--- src/rtl/bf16_pkg.sv ---
// Shared opcode constants and command bundle for the bf16 dispatch path.
package bf16_pkg;
  localparam int BF16_W = 16;

  localparam logic [1:0] OP_ADD  = 2'b00;
  localparam logic [1:0] OP_SUB  = 2'b01;
  localparam logic [1:0] OP_MUL  = 2'b10;
  localparam logic [1:0] OP_RSVD = 2'b11;

  typedef struct packed {
    logic [BF16_W-1:0] a;
    logic [BF16_W-1:0] b;
    logic [1:0]        op;
  } bf16_cmd_t;
endpackage

--- src/rtl/bf16_op_dispatch_fifo.sv ---
// bf16_sync_fifo: synchronous FIFO with occupancy count and a
// combinational head. Callers gate push with !full and pop with !empty.
module bf16_sync_fifo #(
  parameter int DEPTH = 8,
  parameter int WIDTH = 8
) (
  input  logic                       clk,
  input  logic                       rst,
  input  logic                       push,
  input  logic [WIDTH-1:0]           wr_data,
  input  logic                       pop,
  output logic [WIDTH-1:0]           rd_data,
  output logic [$clog2(DEPTH):0]     count,
  output logic                       full,
  output logic                       empty
);
  localparam int AW = $clog2(DEPTH);
  localparam int CW = AW + 1;

  logic [WIDTH-1:0] mem [DEPTH];
  logic [AW-1:0]    wr_ptr;
  logic [AW-1:0]    rd_ptr;

  assign full    = count == CW'(DEPTH);
  assign empty   = count == '0;
  assign rd_data = mem[rd_ptr];

  always_ff @(posedge clk) begin
    if (push) mem[wr_ptr] <= wr_data;
  end

  always_ff @(posedge clk) begin
    if (rst) begin
      wr_ptr <= '0;
      rd_ptr <= '0;
      count  <= '0;
    end else begin
      if (push) wr_ptr <= wr_ptr + AW'(1);
      if (pop)  rd_ptr <= rd_ptr + AW'(1);
      unique case ({push, pop})
        2'b10:   count <= count + CW'(1);
        2'b01:   count <= count - CW'(1);
        default: count <= count;
      endcase
    end
  end
endmodule

--- src/rtl/bf16_op_dispatch.sv ---
// Command FIFO + issue stage feeding the bf16 datapath, with a tagged
// response register. Define BF16_DISPATCH_STATS_EN for issue/illegal counters.
module bf16_op_dispatch
  import bf16_pkg::*;
#(
  parameter int DEPTH = 8,
  parameter int TAG_W = 4
) (
  input  logic                   clk,
  input  logic                   rst,
  input  logic                   cmd_valid,
  output logic                   cmd_ready,
  input  logic [15:0]            cmd_a,
  input  logic [15:0]            cmd_b,
  input  logic [1:0]             cmd_op,
  input  logic [TAG_W-1:0]       cmd_tag,
  output logic [15:0]            alu_a,
  output logic [15:0]            alu_b,
  output logic [1:0]             alu_op,
  input  logic [15:0]            alu_result,
  output logic                   rsp_valid,
  input  logic                   rsp_ready,
  output logic [15:0]            rsp_data,
  output logic [TAG_W-1:0]       rsp_tag,
  output logic                   rsp_err,
  output logic [$clog2(DEPTH):0] count
`ifdef BF16_DISPATCH_STATS_EN
  ,
  output logic [15:0]            stat_issued,
  output logic [7:0]             stat_illegal
`endif
);
  localparam int EW = $bits(bf16_cmd_t) + TAG_W;

  bf16_cmd_t        in_cmd;
  bf16_cmd_t        head_cmd;
  logic [TAG_W-1:0] head_tag;
  logic [EW-1:0]    head;
  logic             full;
  logic             empty;
  logic             push;
  logic             pop;
  logic             head_err;

  assign in_cmd.a  = cmd_a;
  assign in_cmd.b  = cmd_b;
  assign in_cmd.op = cmd_op;

  assign cmd_ready = !full;
  assign push      = cmd_valid && !full;
  assign pop       = !empty && (!rsp_valid || rsp_ready);

  bf16_sync_fifo #(
    .DEPTH (DEPTH),
    .WIDTH (EW)
  ) u_fifo (
    .clk     (clk),
    .rst     (rst),
    .push    (push),
    .wr_data ({in_cmd, cmd_tag}),
    .pop     (pop),
    .rd_data (head),
    .count   (count),
    .full    (full),
    .empty   (empty)
  );

  assign {head_cmd, head_tag} = head;

  // Park the datapath at zero while idle so it never sees stale entries.
  assign alu_a    = empty ? '0 : head_cmd.a;
  assign alu_b    = empty ? '0 : head_cmd.b;
  assign alu_op   = empty ? OP_ADD : head_cmd.op;
  assign head_err = head_cmd.op == OP_RSVD;

  always_ff @(posedge clk) begin
    if (rst) begin
      rsp_valid <= 1'b0;
      rsp_data  <= '0;
      rsp_tag   <= '0;
      rsp_err   <= 1'b0;
    end else if (pop) begin
      rsp_valid <= 1'b1;
      rsp_data  <= head_err ? '0 : alu_result;
      rsp_tag   <= head_tag;
      rsp_err   <= head_err;
    end else if (rsp_ready) begin
      rsp_valid <= 1'b0;
    end
  end

`ifdef BF16_DISPATCH_STATS_EN
  always_ff @(posedge clk) begin
    if (rst) begin
      stat_issued  <= '0;
      stat_illegal <= '0;
    end else if (pop) begin
      if (stat_issued != 16'hFFFF)
        stat_issued <= stat_issued + 16'd1;
      if (head_err && stat_illegal != 8'hFF)
        stat_illegal <= stat_illegal + 8'd1;
    end
  end
`endif
endmodule

--- config.mk ---
export PLATFORM = asap7
export DESIGN_NAME = bf16_op_dispatch
export DESIGN_NICKNAME = d
export VERILOG_FILES = /design/src/rtl/bf16_pkg.sv /design/src/rtl/bf16_op_dispatch_fifo.sv /design/src/rtl/bf16_op_dispatch.sv
export SDC_FILE = /design/constraint.sdc
export NUM_CORES = 1
export LEC_CHECK = 0
export ABC_AREA = 1
export BUFFER_PORTS_ARGS = -buffer_cell BUFx4_ASAP7_75t_R
export CELL_PAD_IN_SITES_DETAIL_PLACEMENT = 1
export CELL_PAD_IN_SITES_GLOBAL_PLACEMENT = 2
export CORE_UTILIZATION = 38
export CORNER = BC
export CTS_BUF_LIST = BUFx2_ASAP7_75t_R
export CTS_CLUSTER_SIZE = 40
export DETAILED_ROUTE_END_ITERATION = 16
export PLACE_DENSITY = 0.81
export SYNTH_ARGS = -nofsm -noshare
export SYNTH_HDL_FRONTEND = slang
export SYNTH_SLANG_ARGS = --single-unit
export TNS_END_PERCENT = 50
--- constraint.sdc ---
# times in ps, capacitances in fF
create_clock -name clk -period 220 [get_ports clk]
set_clock_uncertainty 5 [all_clocks]
set_input_delay 22 -clock clk [delete_from_list [all_inputs] [get_ports clk]]
set_output_delay 22 -clock clk [all_outputs]
set_load 1 [all_outputs]
# Word-level counts from Yosys, hierarchy flattened
# Memories as Yosys holds them, arrays and structs flattened. A register that Yosys moved wholly into a read port is not among the register bits.
# Index checks and enable logic that the tools add are counted.
dict set report classes {
  n_addsub 4
  eq_ne 4
  n_mux 11
  n_reduce_logical 9
}
# cell n
set op_table {}
lappend op_table {{16-bit two-way mux} 3}
lappend op_table {{4-bit case mux with 2 select lines} 1}
lappend op_table {{3-bit by 1-bit adder with 3-bit output, second input constant} 2}
lappend op_table {{3-bit two-way mux} 2}
lappend op_table {{4-bit by 1-bit adder with 4-bit output, second input constant} 1}
lappend op_table {{2-bit == test, second input constant} 2}
lappend op_table {{4-bit == test, second input constant} 1}
lappend op_table {{4-bit zero test} 1}
lappend op_table {{1-bit two-way mux} 4}
lappend op_table {{2-bit nonzero test} 2}
lappend op_table {{4-bit by 1-bit subtractor with 4-bit output, second input constant} 1}
lappend op_table {{1-bit zero test} 3}
lappend op_table {{2-bit by 1-bit == test with 1-bit output, second input constant} 1}
lappend op_table {{1-bit logical AND} 2}
lappend op_table {{2-bit two-way mux} 1}
lappend op_table {{1-bit logical OR} 1}
dict set report word_totals {
  reg_bits 32
  mem_bits_rw 304
  wordCells 36
  memories 1
}
# memory words width rd rd_ports_with_merged_regs write_ports line_no
set mem_list {}
lappend mem_list {u_fifo.mem 8 38 1 1 1 bf16_op_dispatch_fifo.sv:20} ;# logic [WIDTH-1:0] mem [DEPTH];

# Longest topological paths before layout
# Gate-level depths: netlist (run 1).
dict set report logic_depth {
  ltp_word 5
  depth_mapped 10
  ltp_nobuf 10
}

# By module
# From an unflattened synthesis (run 1), not the netlist that was laid out.
dict set report unflattened {
  cells_unflattened 1731
  hier_area_um2 236.371
}
# module instances cells_each area_each_um2 seq_area_each_um2
set by_module_without_submodules {}
lappend by_module_without_submodules {bf16_sync_fifo 1 1538 215.463 92.437}
lappend by_module_without_submodules {bf16_op_dispatch 1 193 20.908 6.415}

# Worst setup path after synthesis (run 1)
# OpenSTA, ideal clock, no wires.
dict set report synth_path {
  kind {reg-to-reg}
  start {register u_fifo.count[2]}
  end {register u_fifo.count[2]}
  setup_ps 14.5
  t_arrival_ps 203.8
  t_required_ps 200.5
  path_slack_ps -3.3
  path_stages_with_launch 11
  path_buffers 0
  synth_period_minus_slack_ps 223.3
  path_cell_list {DFFHQNx1 NAND2x1 INVx1 AOI21x1 NAND2x1 INVx1 FAx1 XNOR2x2 AO21x1 OAI21x1 AOI21x1}
}
dict set report synth_via {
  elab_chain_len 5
}
# element line_no
set synth_lines {}
lappend synth_lines {{start: declaration} bf16_op_dispatch_fifo.sv:13} ;# output logic [$clog2(DEPTH):0] count,
lappend synth_lines {{start signal: assignment} bf16_op_dispatch_fifo.sv:41} ;# 2'b10: count <= count + CW'(1);
lappend synth_lines {{start signal: assignment} bf16_op_dispatch_fifo.sv:42} ;# 2'b01: count <= count - CW'(1);
lappend synth_lines {{start signal: assignment} bf16_op_dispatch_fifo.sv:43} ;# default: count <= count;
lappend synth_lines {{4-bit == test / 4-bit zero test (equally long branches)} {bf16_op_dispatch_fifo.sv:24, bf16_op_dispatch_fifo.sv:25}}
lappend synth_lines {{1-bit zero test (on tied branches)} {bf16_op_dispatch.sv:50, bf16_op_dispatch.sv:51}}
lappend synth_lines {{1-bit logical AND (on tied branches)} {bf16_op_dispatch.sv:50, bf16_op_dispatch.sv:51}}
lappend synth_lines {{2-bit by 1-bit == test with 1-bit output / 2-bit == test (equally long branches)} bf16_op_dispatch_fifo.sv:40} ;# unique case ({push, pop})
lappend synth_lines {{4-bit case mux with 2 select lines / 2-bit nonzero test (equally long branches)} n/a}
# Parallel ways exist; a longest one is shown, timed or not.
# A chain may end at the register's enable or synchronous reset.

==> impl_results.md, run 1 <==
- Final standard cell count with taps included and fillers excluded: roughly 2400
- Via/cell ratio: 7.256
- Max Cap Violations: 0
- Final Hold Vio Count: 0
- Final routed DRC violation total: 0
- Total wire length: approximately 6.3 mm
- H-tree levels: 2
- Static leakage: 209.6 nW
- Most repeated cell in the gate-level netlist after synthesis: NAND2x1
- Slew of the pin with the lowest slew margin: around 81 ps
- Startpoint Class: register
- Register area: between 90 and 100 um2
- Multi-input combinational cell area: 115.7 um2
- Power Density: 40550 nW/um2
- Worst endpoint required time: 193 ps
- Area growth from synthesis to layout: 28.09%
- Post-place setup slack: -3.636 ps
- Primary FF master, synth: DFFHQNx1
- Arrival @ worst endpoint: approximately 280 ps
- Total CTS buffers: 61
- Height of the die: 26.44 um
- Number of placement rows: 90
- Number of buffers between clock root and the deepest sink: 3
- Final antenna-violating net count: 0
- Net count of the finished layout: 2284
- Worst supply voltage drop on vdd: between 0.009 and 0.01 V
- Drt initial violations: 259
- Share of total power in the clock network: around an eighth
- DR vias: between 15000 and 20000
- Remaining max-slew budget at the tightest pin: 74.56%
- Fraction of power consumed by sequential logic: 34.8%
- Post-synthesis instance area: 227.1 um2
- HPWL after detailed placement: around 3.2 mm
- Fillers: 3882
- Initial cell density of the core: 38.28%
- Placeable core region: approximately 590 um2
- Library cell with the largest summed area after synthesis: DFFHQNx1
- Area share of the leading cell type in the synthesized netlist: between 40% and 50%
- Clock transition at the registers of the reported paths: slightly above 20 ps
- Routed length on M3: 3.170 mm
- Series of cell instances along the critical path: BUFx6f -> BUFx10 -> AND2x2 -> NOR2x1 -> OAI21x1 -> NAND2x1 -> AND2x2 -> BUFx4
- Most Frequent Cell on Critical Path: AND2x2
- Final setup viols: 303
- First-pass GRT wire length: 8.674 mm
- Cell total after placement: 1977
- Internal power summed over all cells: 7.570 mW
- Share of the yosys chip area belonging to registers: 43.54%
- Buffers on Ports: 118
- Switching pwr: 4.223 mW
- Setup repair after global routing missed its margin: true
- Tightest Hold Check Type: input pin to register
- Worst-Skew Late Latency: 83 ps
- Portion of the clock cycle consumed by the worst path in the final layout: 140.7%
- Share of total power consumed by net switching: ~36%
- Post-synthesis register bit count: 339
- Most instantiated cells after synthesis: NAND2x1 (354), DFFHQNx1 (339), OA21x2 (307)
- Critical path start-end classification: register to output pin
- Peak Freq: 3232 MHz
- Post-route setup slack: -89.43 ps
- Via count of the first global-routing pass: 16330
- Initial DRT Pass Iterations: 4
- Per-instance average area after synthesis: 0.1303 um2
- Number of top-level design ports: 119
- Violations in the final reports: setup timing
- DR WL M4: 420 um
- Cell with the largest stage delay on the worst path: DFFHQNx3
- Syn nets: 1802
- Highest routed layer: M7
- Clock root buffer: BUFx2
- Antenna fix cells: 0
- Share of cells above drive strength 1: around 46%
- Weighted congestion at the end of routability-driven global placement: 0.5341
- Element type at the critical path end: output pin
- Count of yosys warnings during synthesis: 1
- Aggregate global routing overflow: 0
- Biggest cell delay along the critical path: 52 ps
- Largest cells by area after synthesis: DFFHQNx1 (44%), OA21x2 (14%), NAND2x1 (14%)
- Clock tree sinks: between 300 and 400
- Gate count of the mapped netlist: 1743
- Share of flip-flops with an asynchronous set or reset: 0%
- Combinational fraction of design power: 53.1%
- Maximum number of pins on one net before global-route repair: 43
- Overall die area: roughly 700 um2
- Max-slew violation count: 0
- Global-route usage over all layers: under 10%
- Run status: finished, violations left
- WL/cell: 2.595 um
- CTS tree: built
- Distinct cell type count after synthesis: 25
- Routed length on M2: approximately 2.6 mm
- Highest fanout seen on the critical path: 30
- Die outline width: 26.44 um
- Final critical delay including setup and external delays: 309.4 ps
-- state kept, by name (all words and copies together) (netlist names), named ones only --
signal	flops
u_fifo.wr_ptr	3
rsp_valid	1
rsp_tag	4
u_fifo.mem	304
rsp_err	1
u_fifo.count	4
rsp_data	16
u_fifo.rd_ptr	3
-- layer usage --
layer | vias up | global-route usage [%]
M6 | 2 | 0
M1 | 6778 | -
M7 | - | 0
M2 | 10100 | 22.45
M3 | 731 | 19.95
M5 | 2 | 1.761
M4 | 129 | 2.071
-- power groups by stage --
| stage | sequential (mW) | clock (mW) | combinational (mW) |
|---|---|---|---|
| 4_1_cts | 4.08 | 1.44 | 5.93 |
| 3_5_place_dp | 4.18 | 0 | 5.34 |
| 6_report | 4.11 | 1.42 | 6.26 |
| 3_3_place_gp | 4.18 | 0 | 5.30 |
| 2_1_floorplan | 4.13 | 0 | 4.11 |
| 5_1_grt | 4.14 | 1.53 | 6.52 |
-- worst max-delay path, delay by kind of cell, from the launching register on --
family / cells / cell delay [ps]
compound gates: 1 / 11
flops: 1 / 52
simple gates: 4 / 66
buf+inv: 3 / 58
-- through the flow --
stage | utilization (%) | setup TNS, ps | hold slack, ps | instance area (um2) | total power [mW]
6_report | 49.03 | -5846 | 9.147 | 290.8 | 11.79
5_1_grt | 49.03 | -7507 | 1.096 | 290.8 | 12.19
4_1_cts | 46.15 | -2991 | 1.621 | 273.7 | 11.45
3_5_place_dp | 40.79 | -57.02 | 35.90 | 241.9 | 9.520
3_3_place_gp | 40.79 | -21.14 | 35.35 | 241.9 | 9.479
2_1_floorplan | - | 0 | 19.06 | 227.1 | 8.242
-- placed cells by master (no fill, tap or decap), drive strengths merged --
cell type	count
BUF	640
NAND2	358
DFFHQN	339
OA21	307
AO21	295
INV	88
NOR2	73
OAI21	67
AOI21	45
AND3	39
AND2	9
XOR2	1
OR2	1
XNOR2	1
OR4	1
FA	1
-- cell families (layout without fill, tap and decap cells) --
group	count (synthesis)	count (layout)	share of synthesized area, %
AOI/OAI and AO/OA	714	714	30.92
and+or+nand+nor	481	481	18.69
DFF	339	339	43.54
buffers and inverters	206	728	6.620
xor gates and xnor gates	2	2	0.1413
adders and majority gates	1	1	0.08990
-- what timing repair did --
item                                   4_1_cts  5_1_grt
endpoints found under the hold margin      338       10
gates resized for setup                     95      175
setup endpoints to repair                  103      311
hold buffers                               249        5
setup buffers                               13       48
pin swaps                                   55       26
cloned                                      11       39
-- layout make-up --
class                           instances  share of cell area [%]
Clock buffer                           88                   2.206
Clock inverter                         15                  0.3008
Timing Repair Buffer                  552                   20.70
Multi-Input combinational cell       1198                   39.80
Tap cell                              180                   1.805
Inverter                               73                   1.178
Sequential cell                       339                   34.02
-- path summary, 6_finish.rpt --
| kind | startpoint | end | slack, ps | cells after the start |
|---|---|---|---|---|
| worst min register to register | u_fifo.rd_ptr[2] | register | 37 | 1 |
| worst max register to register | u_fifo.count[3] | u_fifo.mem[0][9] | -27 | 10 |
| worst max-delay path | register | alu_op[0] | -89 | 8 |
| worst min-delay path | rsp_ready | rsp_valid | 9 | 7 |
No activity file was read; power rests on OpenSTA's default activity.
==> run 2: changes to the inputs <==
--- a/config.mk
+++ b/config.mk
@@ -15,6 +15,7 @@
 export CTS_CLUSTER_SIZE = 40
 export DETAILED_ROUTE_END_ITERATION = 16
 export PLACE_DENSITY = 0.81
+export REMOVE_ABC_BUFFERS = 1
 export SYNTH_ARGS = -nofsm -noshare
 export SYNTH_HDL_FRONTEND = slang
 export SYNTH_SLANG_ARGS = --single-unit
==> impl_results.md, run 2 (synthesized netlist as in run 1, its figures left out) <==
- Run status: finished, violations left
- Violations in the final reports: setup timing
- Total wire length: 5.929 mm
- Max-slew violation count: 0
- Total CTS buffers: approximately 60
- Worst endpoint required time: 193 ps
- Share of cells above drive strength 1: 44.31%
- Final critical delay including setup and external delays: 314.4 ps
- Cell with the largest stage delay on the worst path: DFFHQNx2
- Fraction of power consumed by sequential logic: 35.3%
- Maximum number of pins on one net before global-route repair: between 70 and 80
- Peak Freq: 3181 MHz
- Area growth from synthesis to layout: 25.53%
- Final Hold Vio Count: 0
- Power Density: 40600 nW/um2
- Worst-Skew Late Latency: 81 ps
- Number of top-level design ports: 119
- Final antenna-violating net count: 0
- Biggest cell delay along the critical path: around 53 ps
- Tightest Hold Check Type: input pin to register
- Post-route setup slack: -94.40 ps
- Static leakage: 201.2 nW
- Number of buffers between clock root and the deepest sink: 3
- Share of total power in the clock network: between 10 and 15%
- Critical path start-end classification: register to output pin
- HPWL after detailed placement: 3.366 mm
- Multi-input combinational cell area: 114.6 um2
- Final routed DRC violation total: 0
- Post-place setup slack: 0.2211 ps
- Final setup viols: 237
- Fin Hold WS: 9.458 ps
- Height of the die: 26.44 um
- TNS Setup: -4228 ps
- Portion of the clock cycle consumed by the worst path in the final layout: 142.9%
- Element type at the critical path end: output pin
- Hold Path Cell Cnt: 6
- Aggregate global routing overflow: 0
- Number of placement rows: 90
- Via/cell ratio: 7.094
- WL/cell: 2.433 um
- Setup repair after global routing missed its margin: true
- Die outline width: 26.44 um
- Weighted congestion at the end of routability-driven global placement: 0.5385
- Via count of the first global-routing pass: 15980
- Internal power summed over all cells: between 7 and 8 mW
- Global-route usage over all layers: 9.190%
- Drt initial violations: 177
- Routed length on M2: 2.503 mm
- Placeable core region: 593.1 um2
- Most common cell after layout, fill and taps aside: NAND2x1
- First-pass GRT wire length: approximately 8.4 mm
- Routed length on M3: 2.897 mm
- Switching pwr: between 4 and 5 mW
- Share of total power consumed by net switching: 35.83%
- Clock tree sinks: 339
- Buffers on Ports: 118
- Registers with the highest flip-flop counts: u_fifo.mem x304, rsp_data x16
- Total design power: 11.57 mW
- Largest register FFs: 304
- Most Frequent Cell on Critical Path: AO21x1
- Clock transition at the registers of the reported paths: 21 ps
- Initial DRT Pass Iterations: 4
- Remaining max-slew budget at the tightest pin: 67.46%
- DR WL M4: around 410 um
- Arrival @ worst endpoint: 287 ps
- Series of cell instances along the critical path: BUFx24 -> AO21x1 -> AO21x1 -> NAND2x1 -> OAI21x1 -> NOR2x1 -> BUFx4
- Antenna fix cells: 0
- Net count of the finished layout: 2274
- Clock root buffer: BUFx2
- Number of cells on the worst reg-to-reg path: 11
- Biggest register: u_fifo.mem
- Worst supply voltage drop on vdd: just under 0.009 V
- Fillers: 3914
- CTS tree: built
- Startpoint Class: register
- DR vias: 17290
- Combinational fraction of design power: 52.4%
- Register area: 98.90 um2
- Slew of the pin with the lowest slew margin: 104.1 ps
- Leading cell types in the layout, fill and taps excluded: NAND2x1 (339), DFFHQNx1 (337), BUFx2 (326), OA21x2 (307), AO21x1 (295)
- Highest fanout seen on the critical path: 76
- Overall die area: 699.3 um2
- H-tree levels: 2
- Max Cap Violations: 0
- Initial cell density of the core: a little under two fifths
run 2: changes by cell type in the layout (fill, tap and decap cells not counted), sizes merged:
cell	delta
BUF	-16
NAND2	+1
INV	+7
run 2: worst max-delay path: cells and delay by family (launching register included):
family                 cells  cell delay [ps]
flip-flops                 1               53
buffers and inverters      2               48
AO/OA/AOI/OAI              3               55
AND/OR/NAND/NOR            2               20
run 2: cell type report:
class	instances	area share, %
tap	180	1.842
clock inverter	21	0.4553
multi-input combinational	1199	40.21
inverter	73	1.212
timing repair buffer	542	19.46
sequential	339	34.70
clock buffer	82	2.097
timing repair inverter	1	0.02046
run 2: power by group through the flow:
| stage | Combinational (mW) | Sequential [mW] | Clock, mW |
|---|---|---|---|
| final | 6.07 | 4.09 | 1.42 |
| after global routing | 6.33 | 4.12 | 1.53 |
| after CTS | 5.60 | 4.08 | 1.44 |
| after detailed placement | 5.37 | 4.18 | 0 |
| after global placement | 5.33 | 4.17 | 0 |
| after floorplan | 3.90 | 4.26 | 0 |
run 2: per-layer routing:
metal / global-route usage [%] / share of wire (%) / vias up
M3: 18.64 / 49 / 713
M5: 1.595 / 2.0 / 0
M2: 22.18 / 42 / 9692
M4: 2.203 / 6.9 / 123
M1: - / - / 6761
M7: 0 / 0 / -
M6: 0 / 0 / 0
run 2: final timing paths:
check,start,slack [ps],end
hold / removal,cmd_tag[2],9,u_fifo.mem[6][2]
hold reg to reg,u_fifo.rd_ptr[2],31,register
setup / recovery,register,-94,alu_a[5]
setup reg to reg,register,-20,rsp_data[7]
run 2: what timing repair did:
item / in CTS / in global routing
setup endpoints to repair: 48 / 263
gates resized for setup: 8 / 160
pin swaps: 3 / 56
gates cloned: 0 / 33
hold endpoints to repair: 339 / 0
hold buffers: 245 / 0
setup buffers: 4 / 52
run 2: per-stage QoR:
| stage | utilization, % | cell area (um2) | cells |
|---|---|---|---|
| floorplan | - | 215.3 | 1610 |
| global placement | 41.23 | 244.6 | 2006 |
| detailed placement | 41.23 | 244.6 | 2006 |
| CTS | 45.61 | 270.5 | 2358 |
| global route | 48.05 | 285.0 | 2437 |
| finish | 48.05 | 285.0 | 2437 |
==> run 3: changes to the inputs <==
--- a/config.mk
+++ b/config.mk
@@ -9,12 +9,12 @@
 export BUFFER_PORTS_ARGS = -buffer_cell BUFx4_ASAP7_75t_R
 export CELL_PAD_IN_SITES_DETAIL_PLACEMENT = 1
 export CELL_PAD_IN_SITES_GLOBAL_PLACEMENT = 2
-export CORE_UTILIZATION = 38
+export CORE_UTILIZATION = 42
 export CORNER = BC
 export CTS_BUF_LIST = BUFx2_ASAP7_75t_R
 export CTS_CLUSTER_SIZE = 40
 export DETAILED_ROUTE_END_ITERATION = 16
-export PLACE_DENSITY = 0.81
+export PLACE_DENSITY = 0.85
 export REMOVE_ABC_BUFFERS = 1
 export SYNTH_ARGS = -nofsm -noshare
 export SYNTH_HDL_FRONTEND = slang
==> constraint.sdc (replaced) <==
# times in ps, capacitances in fF
create_clock -name clk -period 360 [get_ports clk]
set_clock_uncertainty 5 [all_clocks]
set_input_delay 54 -clock clk [delete_from_list [all_inputs] [get_ports clk]]
set_output_delay 54 -clock clk [all_outputs]
set_load 1 [all_outputs]
==> impl_results.md, run 3 (synthesized netlist as in run 1, its figures left out) <==
- Run status: finished, violations left
- Violations in the final reports: setup timing
- Clock tree sinks: 339
- Drt initial violations: 232
- Most common cell after layout, fill and taps aside: NAND2x1
- Element type at the critical path end: output pin
- Most Frequent Cell on Critical Path: AO21x1
- Final setup viols: 5
- Worst path buffer plus inverter count: 2
- Initial DRT Pass Iterations: 4
- Tightest Hold Check Type: input pin to register
- CP top delay family: compound AO/OA/AOI/OAI gates
- Setup repair after global routing missed its margin: true
- Aggregate global routing overflow: 0
- Number of top-level design ports: 119
- Placeable core region: approximately 530 um2
- Area growth from synthesis to layout: 12.31%
- Initial cell density of the core: 42.61%
- Worst supply voltage drop on vdd: 0.006845 V
- Cell total after placement: ~1900
- Power Density: 25740 nW/um2
- Total wire length: 5.150 mm
- Cell depth of the worst setup path: 7
- First-pass GRT wire length: slightly above 8 mm
- Startpoint Class: register
- Final antenna-violating net count: 0
- Via/cell ratio: 7.339
- Largest register FFs: 304
- Number of cells on the worst reg-to-reg path: 7
- Global-route usage over all layers: under 10%
- Buffers on Ports: 118
- Remaining max-slew budget at the tightest pin: a little under half
- HPWL after detailed placement: 2.989 mm
- Die outline width: 25.25 um
- Maximum number of pins on one net before global-route repair: 104
- Share of cells above drive strength 1: 36.53%
- Critical path start-end classification: register to output pin
- Overall die area: 637.6 um2
- Max-slew violation count: 0
- Series of cell instances along the critical path: BUFx8 -> AO21x1 -> AO21x1 -> NAND2x1 -> OAI21x1 -> NOR2x1 -> BUFx4
- Clock root buffer: BUFx2
- Highest fanout seen on the critical path: 103
- Register-to-register path setup slack: ~90 ps
- Startpoint of the most critical register-to-register path: u_fifo.count[3]
- Fillers: approximately 3400
- Height of the die: 25.25 um
- Number of buffers between clock root and the deepest sink: 3
- Cell with the largest stage delay on the worst path: DFFHQNx3
- CTS tree: built
- Static leakage: ~160 nW
- Peak Freq: roughly 2700 MHz
- Fin Hold WS: 10.71 ps
- Weighted congestion at the end of routability-driven global placement: 0.5388
- Number of placement rows: 85
- Slew of the pin with the lowest slew margin: approximately 170 ps
- Worst-Skew Late Latency: ~81 ps
- Final critical delay including setup and external delays: approximately 370 ps
- Antenna fix cells: 0
- Destination of the worst register-to-register timing path: u_fifo.mem[0][33]
- Portion of the clock cycle consumed by the worst path in the final layout: 101.6%
- Multi-input combinational cell area: between 100 and 150 um2
- Leading cell types in the layout, fill and taps excluded: NAND2x1 (348), DFFHQNx1 (337), OA21x2 (307), AO21x1 (295), BUFx2 (219)
- Clock transition at the registers of the reported paths: 19 ps
- Setup crit end: alu_b[10]
- Placed standard-cell area: 237.5 um2
- Registers with the highest flip-flop counts: u_fifo.mem x304, rsp_data x16
- H-tree levels: 2
- Biggest register: u_fifo.mem
- Register area: 98.90 um2
- DR vias: 15960
- Cell area after layout: approximately 260 um2
- Final Hold Vio Count: 0
- Final routed DRC violation total: 0
- Biggest cell delay along the critical path: 55 ps
- Max Cap Violations: 0
- Total CTS buffers: 59
- Final standard cell count with taps included and fillers excluded: 2174
- Worst endpoint required time: 301 ps
- Net count of the finished layout: 2019
- Post-route setup slack: -5.634 ps
- Via count of the first global-routing pass: around 15000
- WL/cell: 2.369 um
- Arrival @ worst endpoint: around 310 ps
==> run 3: cell count changes in the layout (fill, tap and decap cells not counted), moves of 5 or more <==
| cell | previous run | this run |
|---|---|---|
| NAND2x1 | 339 | 348 |
| BUFx6f | 60 | 20 |
| NAND2x2 | 20 | 10 |
| INVx2 | 21 | 16 |
| BUFx12f | 30 | 0 |
| BUFx2 | 326 | 219 |
| BUFx3 | 71 | 18 |
| BUFx4 | 105 | 119 |
| BUFx4f | 30 | 0 |
==> run 3: repair_timing <==
item                                    4_1_cts  5_1_grt
endpoints found under the setup margin       24       30
pin swaps                                     1        0
hold endpoints to repair                    299       73
setup buffers                                 4        0
hold buffers                                118       11
gates resized for setup                       1        5
==> run 3: worst min-delay path by stage <==
stage                                start                end  slack [ps]  depth (start not counted)
after floorplan           u_fifo.rd_ptr[2]           register          34                          1
after global placement    u_fifo.rd_ptr[2]           register          35                          1
after detailed placement  u_fifo.rd_ptr[2]           register          36                          1
after CTS                        cmd_b[15]  u_fifo.mem[6][21]        0.09                          3
after global routing         alu_result[7]        rsp_data[7]         0.4                          5
final                       alu_result[15]       rsp_data[15]          11                          5
==> run 3: layout make-up <==
cell class                      count  area share (%)
Clock buffer                       90           2.573
Clock inverter                     15          0.3488
Inverter                           73           1.304
Multi-Input combinational cell   1198           44.52
Sequential cell                   339           38.78
Tap cell                          170           1.944
Timing Repair Buffer              289           10.53
==> run 3: tightest hold or removal path: stages <==
cell,delay (ps)
BUFx2,10
BUFx4,17
BUFx2,13
OAI21x1,8
AOI21x1,5
==> run 3: per-layer routing <==
metal / track usage [%] / part of all wire (%) / wire (um) / up-vias
M7: 0 / 0 / 0 / -
M1: - / - / - / 6252
M3: 19.20 / 46 / 2394 / 610
M5: 2.131 / 2.4 / 126 / 0
M4: 1.961 / 6.8 / 348 / 123
M6: 0 / 0 / 0 / 0
M2: 23.76 / 44 / 2280 / 8971
==> run 3: power by group <==
part           total [mW]  switching (mW)  leakage, nW  internal (mW)
combinational        3.20            1.53          109           1.66
clock               0.870           0.533         4.42          0.337
sequential           2.50           0.284         47.3           2.21
total                6.56            2.35          161           4.21
==> run 3: metrics by stage <==
stage	setup WS (ps)	TNS, ps	total power [mW]	utilization, %
final	-5.634	-18.12	6.564	47.85
after global routing	-5.356	-53.21	6.808	47.85
after CTS	2.455	0	6.595	47.68
after global placement	83.70	0	5.671	44.57
after floorplan	-680.9	-35475	5.114	-
after detailed placement	82.57	0	5.695	44.57
